--- src/rtl/riscv_pkg.sv ---
// Shared fetch-stage definitions: FSM states, architectural constants and fetch width.
package riscv_pkg;
  localparam int XLEN = 32;
  localparam logic [XLEN-1:0] NOP_INSN  = 32'h0000_0013;
  localparam logic [XLEN-1:0] RESET_VEC = 32'h0000_0000;
  localparam logic [XLEN-1:0] TRAP_VEC  = 32'h0000_0100;

  typedef enum logic [1:0] {
    BOOT  = 2'd0,
    FETCH = 2'd1,
    HOLD  = 2'd2,
    FLUSH = 2'd3
  } fetch_state_e;
endpackage

--- src/rtl/npc_sel.sv ---
// Next-PC priority mux: trap > redirect > sequential advance > hold.
module npc_sel #(
  parameter logic [31:0] TRAP_VEC = riscv_pkg::TRAP_VEC
) (
  input  logic        trap,
  input  logic        redirect_valid,
  input  logic [31:0] redirect_target,
  input  logic        advance,
  input  logic [31:0] pc_current,
  output logic [31:0] pc_next
);
  always_comb begin
    if (trap)                pc_next = TRAP_VEC;
    else if (redirect_valid) pc_next = {redirect_target[31:2], 2'b00};
    else if (advance)        pc_next = pc_current + 32'd4;
    else                     pc_next = pc_current;
  end
endmodule

--- src/rtl/fetch_ctrl.sv ---
// Instruction fetch controller: request FSM, one-entry instruction buffer and
// next-PC drive for an external PC register.
module fetch_ctrl #(
  parameter logic [31:0] RESET_VEC = riscv_pkg::RESET_VEC,
  parameter logic [31:0] TRAP_VEC  = riscv_pkg::TRAP_VEC
) (
  input  logic        clk,
  input  logic        rst,
  input  logic [31:0] pc_current,
  output logic [31:0] pc_next,
  output logic        imem_req,
  output logic [31:0] imem_addr,
  input  logic        imem_ack,
  input  logic [31:0] imem_rdata,
  output logic        inst_valid,
  output logic [31:0] inst_out,
  output logic [31:0] inst_pc,
  input  logic        stall,
  input  logic        redirect_valid,
  input  logic [31:0] redirect_target,
  input  logic        trap
);
  import riscv_pkg::*;

  fetch_state_e state, state_nxt;
  logic         kill;
  logic         advance;
  logic [31:0]  npc;

  assign kill      = trap | redirect_valid;
  assign advance   = (state == FETCH) && imem_ack;
  assign imem_addr = pc_current;

  npc_sel #(.TRAP_VEC(TRAP_VEC)) u_npc (
    .trap            (trap),
    .redirect_valid  (redirect_valid),
    .redirect_target (redirect_target),
    .advance         (advance),
    .pc_current      (pc_current),
    .pc_next         (npc)
  );

  // Reset drives the PC register D input directly so it loads RESET_VEC.
  assign pc_next = rst ? RESET_VEC : npc;

  always_ff @(posedge clk) begin
    if (rst) state <= BOOT;
    else     state <= state_nxt;
  end

  always_comb begin
    state_nxt = state;
    imem_req  = 1'b0;
    case (state)
      BOOT:  state_nxt = FETCH;
      FETCH: begin
        imem_req = 1'b1;
        // A kill with the response still in flight must swallow that response.
        if (kill)                  state_nxt = imem_ack ? FETCH : FLUSH;
        else if (imem_ack && stall) state_nxt = HOLD;
      end
      HOLD:  if (kill || !stall) state_nxt = FETCH;
      FLUSH: if (imem_ack)       state_nxt = FETCH;
      default: state_nxt = BOOT;
    endcase
    if (rst) imem_req = 1'b0;
  end

  always_ff @(posedge clk) begin
    if (rst) begin
      inst_valid <= 1'b0;
      inst_out   <= NOP_INSN;
      inst_pc    <= RESET_VEC;
    end else if (kill) begin
      inst_valid <= 1'b0;
    end else begin
      case (state)
        FETCH: begin
          if (imem_ack) begin
            inst_valid <= 1'b1;
            inst_out   <= imem_rdata;
            inst_pc    <= pc_current;
          end else if (!stall) begin
            inst_valid <= 1'b0;
          end
        end
        HOLD:    if (!stall) inst_valid <= 1'b0;
        default: ;
      endcase
    end
  end
endmodule

--- config.mk ---
export PLATFORM = ihp-sg13g2
export DESIGN_NAME = fetch_ctrl
export DESIGN_NICKNAME = d
export VERILOG_FILES = /design/src/rtl/riscv_pkg.sv /design/src/rtl/npc_sel.sv /design/src/rtl/fetch_ctrl.sv
export SDC_FILE = /design/constraint.sdc
export NUM_CORES = 1
export LEC_CHECK = 0
export BUFFER_PORTS_ARGS = -buffer_cell sg13g2_buf_2
export CORE_MARGIN = 22
export CORE_UTILIZATION = 45
export CTS_CLUSTER_SIZE = 6
export DETAILED_ROUTE_END_ITERATION = 12
export PLACE_DENSITY_LB_ADDON = 0.25
export SLEW_MARGIN = 20
export SYNTH_ARGS = -nofsm -noshare
export SYNTH_HDL_FRONTEND = slang
export SYNTH_SLANG_ARGS = --single-unit
--- constraint.sdc ---
create_clock -name clk -period 4.6 [get_ports clk]
set_input_delay 0.92 -clock clk [delete_from_list [all_inputs] [get_ports clk]]
set_output_delay 0.92 -clock clk [all_outputs]
set_load 0.005 [all_outputs]
# Yosys cells after proc, flatten, opt, wreduce, memory -nomap -nowiden
# Index checks and enable logic that the tools add are counted.
[word_totals]
reg_bits = 67
latch_bits = 0
ram_bits = 0
rom_bits = 0
inputBits = 102
out_inout_bits = 130
wordCells = 37
memories = 0
[op_classes]
n_addsub = 1
n_mul = 0
div_mod_pow = 0
magnitude_cmp = 0
n_eq_ne = 6
shift = 0
muxes = 15
bitwise_logic = 2
reduce_logical = 9
[ops]
columns = ["cell", "n"]
rows = [
  ["32-bit two-way mux", 4],
  ["32-bit by 3-bit adder with 32-bit output (second input constant)", 1],
  ["2-bit two-way mux", 5],
  ["2-bit case mux with 4 select lines", 1],
  ["3-bit AND reduction", 2],
  ["2-bit equality test (second input constant)", 2],
  ["1-bit two-way mux", 4],
  ["2-bit != test (second input constant)", 2],
  ["3-bit by 2-bit != test with 1-bit output (second input constant)", 1],
  ["2-bit by 1-bit equality test with 1-bit output (second input constant)", 1],
  ["1-bit logical AND", 2],
  ["2-bit logical NOT", 1],
  ["1-bit case mux with 2 select lines", 1],
  ["2-bit nonzero test", 1],
  ["2-bit OR reduction", 1],
  ["1-bit logical NOT", 1],
  ["1-bit logical OR", 1],
  ["1-bit inverter", 1],
  ["1-bit OR", 1],
]

# Longest topological paths before layout
[depth]
depth_word = 6
depth_mapped = 7
ltp_nobuf = 5

# By module
# Synthesis repeated with hierarchy kept, for this count alone.
[hier_totals]
cells_unflattened = 546
area_unflattened_um2 = 8525.8
[by_module_without_submodules]
columns = ["module", "instances", "cells_per_inst", "area_each_um2", "seq_area_each_um2"]
rows = [
  ["fetch_ctrl", 1, 373, 6807.6, 3282.2],
  ["npc_sel", 1, 173, 1718.2, 0.0],
]

# Worst setup path before layout
# No wires, ideal clock.
[synth_timing]
path_type = "input to output"
startpoint = "input pc_current[5]"
endpoint = "output pc_next[20]"
t_arrival_ns = 1.857
required_time_ns = 3.680
setup_slack_ns = 1.823
cell_stages = 5
n_path_buf = 0
path_cell_list = "nand4_1 -> nor4_2 -> nand4_1 -> xor2_1 -> o21ai_1"
[synth_between]
elab_chain_cells = 5
[synth_lines]
columns = ["element", "line_no", "source"]
rows = [
  ["start, declared", "fetch_ctrl.sv:9", "input logic [31:0] pc_current,"],
  ["32-bit by 3-bit adder with 32-bit output", "npc_sel.sv:15", "else if (advance) pc_next = pc_current + 32'd4;"],
  ["32-bit two-way mux", "npc_sel.sv:15", ""],
  ["32-bit two-way mux", "npc_sel.sv:14", "else if (redirect_valid) pc_next = {redirect_target[31:2], 2'b00};"],
  ["32-bit two-way mux", "npc_sel.sv:13", "if (trap) pc_next = TRAP_VEC;"],
  ["32-bit two-way mux", "fetch_ctrl.sv:44", "assign pc_next = rst ? RESET_VEC : npc;"],
  ["end, declared", "fetch_ctrl.sv:10", "output logic [31:0] pc_next,"],
]
# No other way between the ends.

# Worst setup path after layout
[layout_timing]
startpoint = "input imem_ack"
endpoint = "output pc_next[28]"
[layout_between]
elab_chain_cells = 5
[layout_lines]
columns = ["element", "line_no", "source"]
rows = [
  ["start, declared", "fetch_ctrl.sv:13", "input logic imem_ack,"],
  ["1-bit logical AND", "fetch_ctrl.sv:31", "assign advance = (state == FETCH) && imem_ack;"],
  ["32-bit two-way mux", "npc_sel.sv:15", ""],
  ["32-bit two-way mux", "npc_sel.sv:14", ""],
  ["32-bit two-way mux", "npc_sel.sv:13", ""],
  ["32-bit two-way mux", "fetch_ctrl.sv:44", ""],
]
# No other way between the ends.

==> out/results.ini <==
[detailed_routing]
dr_wl_metal3_um = 8250
routed_wl_um = 19800
drtAntennaViolNets = 0
wl_per_cell_um = 25.2
drt_pass1_iterations = 4
wl_metal4_um = 389
drt_iter0_drc = 187
via_count = 4070
wirelength_metal2_um = 11200
drc = 0
vias_per_cell = 5.16

[synth]
yosys_warnings = 1
synthCells = 488
avgSynthCellArea_um2 = 14.2
ys_seq_elements = 67
synthDistinctLibCells = 26
synth-seq-area-share = 0.474
synth.cell_area_um2 = 6930

[clock_tree]
numCtsBuffers = 17
clock_latency_ps = 320
htree_levels = 4
clockBufferDepth = 2
cts_hold_buf = 0
cts.sinks = 67
cts.clk_slew.worst_paths_ps = 30
ctsResizeCount = 0
cts_setup_buffers = 0
cts_root_buf = buf_4
cts_tree = done

[cells_and_area]
final_common_cell = buf_2
fin_nets = 879
final_util = 0.652
area_growth_pct = 40.9
antenna_cells = 0
final_cell_mix = buf_2 (229), nand2_1 (158), dfrbpq_1 (67), tiehi (67), a21oi_1 (65)
drive_gt1_frac = 0.313

[placement]
dp_hpwl_um = 16800
pre_cts_ws_ps = 1350
place.gp.congestion = 0.613
io_buffers = 229

[floorplanning]
taps = 0
core_um2 = 15000
rows = 32
die_y_um = 168
start_util = 0.463
die-area_um2 = 28300
pin_count = 232
die_x_um = 168

[worst_setup_path]
path_cells = buf_2 -> nand3b_1 -> buf_1 -> nor4_2 -> buf_1 -> nand4_1 -> xor2_1 -> o21ai_1 -> buf_2
crit_fanout = 7
cp.required_ps = 3680
startpoint_type = input port
slowest_stage = nor4_2
cpPeakStageDelay_ps = 260
arrival_ps = 2330
critPathCaptureType = output port
worstSetupPathType = input port to output port

[global_route]
grt_pass1_wl_um = 29500
grt-ovfl-total = 0
grt_pass1_vias = 4104
grt_max_degree = 17
grt_antenna_before_repair = 0
grt.total_usage = 0.0929

[sta]
max_freq_ghz = 0.307
rsz0062_at_grt = false
fin_ws_ps = 1350
hold-worst-slack_ps = 297
setup-violations-final = 0
worst_slew_pin_slew_ps = 552
finalCriticalPeriod_ps = 3250
fin_tns_setup_ps = 0
maxSlewHeadroom = 0.780
drv_fanout = 1
finalMaxSlewViolations = 0
hold_viol = 0
finalClockSkew_ps = 5.66
fin_crit_sh = 0.707

[run_status]
status = finished, violations left
violations = fanout limit

[power]
switchingPower_uw = 250
p_int_mw = 1.13
p_leak_nw = 374
p_clk_frac = 0.325
switching_share = 0.181
p_comb_frac = 0.093
p_seq_frac = 0.583
pwr_density_cell_nw_per_um2 = 141
irDropWorstVdd_v = 0.00373

[flow_run]
drv_cap = 0

[worst_hold_path]
min_path_type = flip-flop to flip-flop

==> power groups by stage <==
stage | combinational (mW) | clock, mW | sequential [mW]
floorplan | 0.0517 | 0 | 0.811
CTS | 0.127 | 0.456 | 0.803
global route | 0.140 | 0.483 | 0.803
detailed placement | 0.127 | 0 | 0.811
finish | 0.128 | 0.448 | 0.803
global placement | 0.125 | 0 | 0.811
==> worst max-delay path, delay by kind of cell <==
family                 cells  cell delay (ps)
buffers and inverters      4              580
AND/OR/NAND/NOR            3              580
XOR/XNOR                   1              130
AO/OA/AOI/OAI              1              120
==> cell families (layout without fill, tap and decap cells) <==
logic type | after synthesis | count (layout) | share of synthesized area
AND/OR/NAND/NOR | 221 | 221 | 0.256
AO/OA/AOI/OAI | 98 | 98 | 0.129
buffers and inverters | 68 | 302 | 0.0702
flip-flops | 67 | 67 | 0.474
XOR/XNOR | 30 | 30 | 0.0628
multiplexers | 3 | 3 | 0.00785
other | 1 | 67 | 0.00105
==> per-stage QoR <==
step | instances | area [um2] | power, mW
after detailed placement | 758 | 9300 | 0.938
final | 788 | 9770 | 1.38
after global routing | 788 | 9770 | 1.43
after floorplan | 554 | 7410 | 0.862
after global placement | 758 | 9300 | 0.935
after CTS | 788 | 9770 | 1.39
==> final timing paths <==
check	slack (ps)	cells past startpoint	from	to
hold reg to reg	300	2	inst_out[14]	inst_out[14]
setup / recovery	1350	9	imem_ack	pc_next[28]
setup reg to reg	2720	7	state[0]	inst_pc[28]
hold / removal	300	2	inst_out[14]	inst_out[14]
==> routing by layer <==
layer   vias to the layer above  GRT usage  share of wire
Metal2                     1860      0.247           0.56
Metal5                        -          0              0
Metal3                       65      0.138           0.42
Metal1                     2145          -              -
Metal4                        0          0          0.020
==> flip-flops by register name, summed over array words and instances (netlist names) <==
| name | count |
|---|---|
| state | 2 |
| inst_pc | 32 |
| inst_out | 32 |
| inst_valid | 1 |
==> Yosys cell counts <==
library cell | instances | area share
nand2_1 | 158 | 0.17
dfrbpq_1 | 67 | 0.47
a21oi_1 | 65 | 0.085
buf_1 | 62 | 0.065
o21ai_1 | 32 | 0.042
xnor2_1 | 15 | 0.031
xor2_1 | 15 | 0.031
nand4_1 | 10 | 0.016
nand3_1 | 9 | 0.012
nor2_1 | 8 | 0.0084
nor3_1 | 8 | 0.010
and2_1 | 6 | 0.0079
inv_1 | 5 | 0.0039
nor2b_1 | 4 | 0.0052
or2_1 | 4 | 0.0052
and3_1 | 3 | 0.0055
and4_1 | 3 | 0.0063
mux2_1 | 3 | 0.0079
nand2b_1 | 3 | 0.0039
nor4_1 | 2 | 0.0031
a22oi_1 | 1 | 0.0016
buf_2 | 1 | 0.0013
nand3b_1 | 1 | 0.0018
nor4_2 | 1 | 0.0031
or4_1 | 1 | 0.0021
tiehi | 1 | 0.0010
==> layout make-up <==
| type | instances | area [um2] |
|---|---|---|
| fillers | 827 | 5210 |
| flip-flops and latches | 67 | 3280 |
| multi-input cells | 352 | 3160 |
| repair buffers | 267 | 2350 |
| tie cells | 67 | 486 |
| clock buffers | 17 | 392 |
| clock inverters | 13 | 70.8 |
| inverters | 5 | 27.2 |
Power figures use the tool's default switching activity.
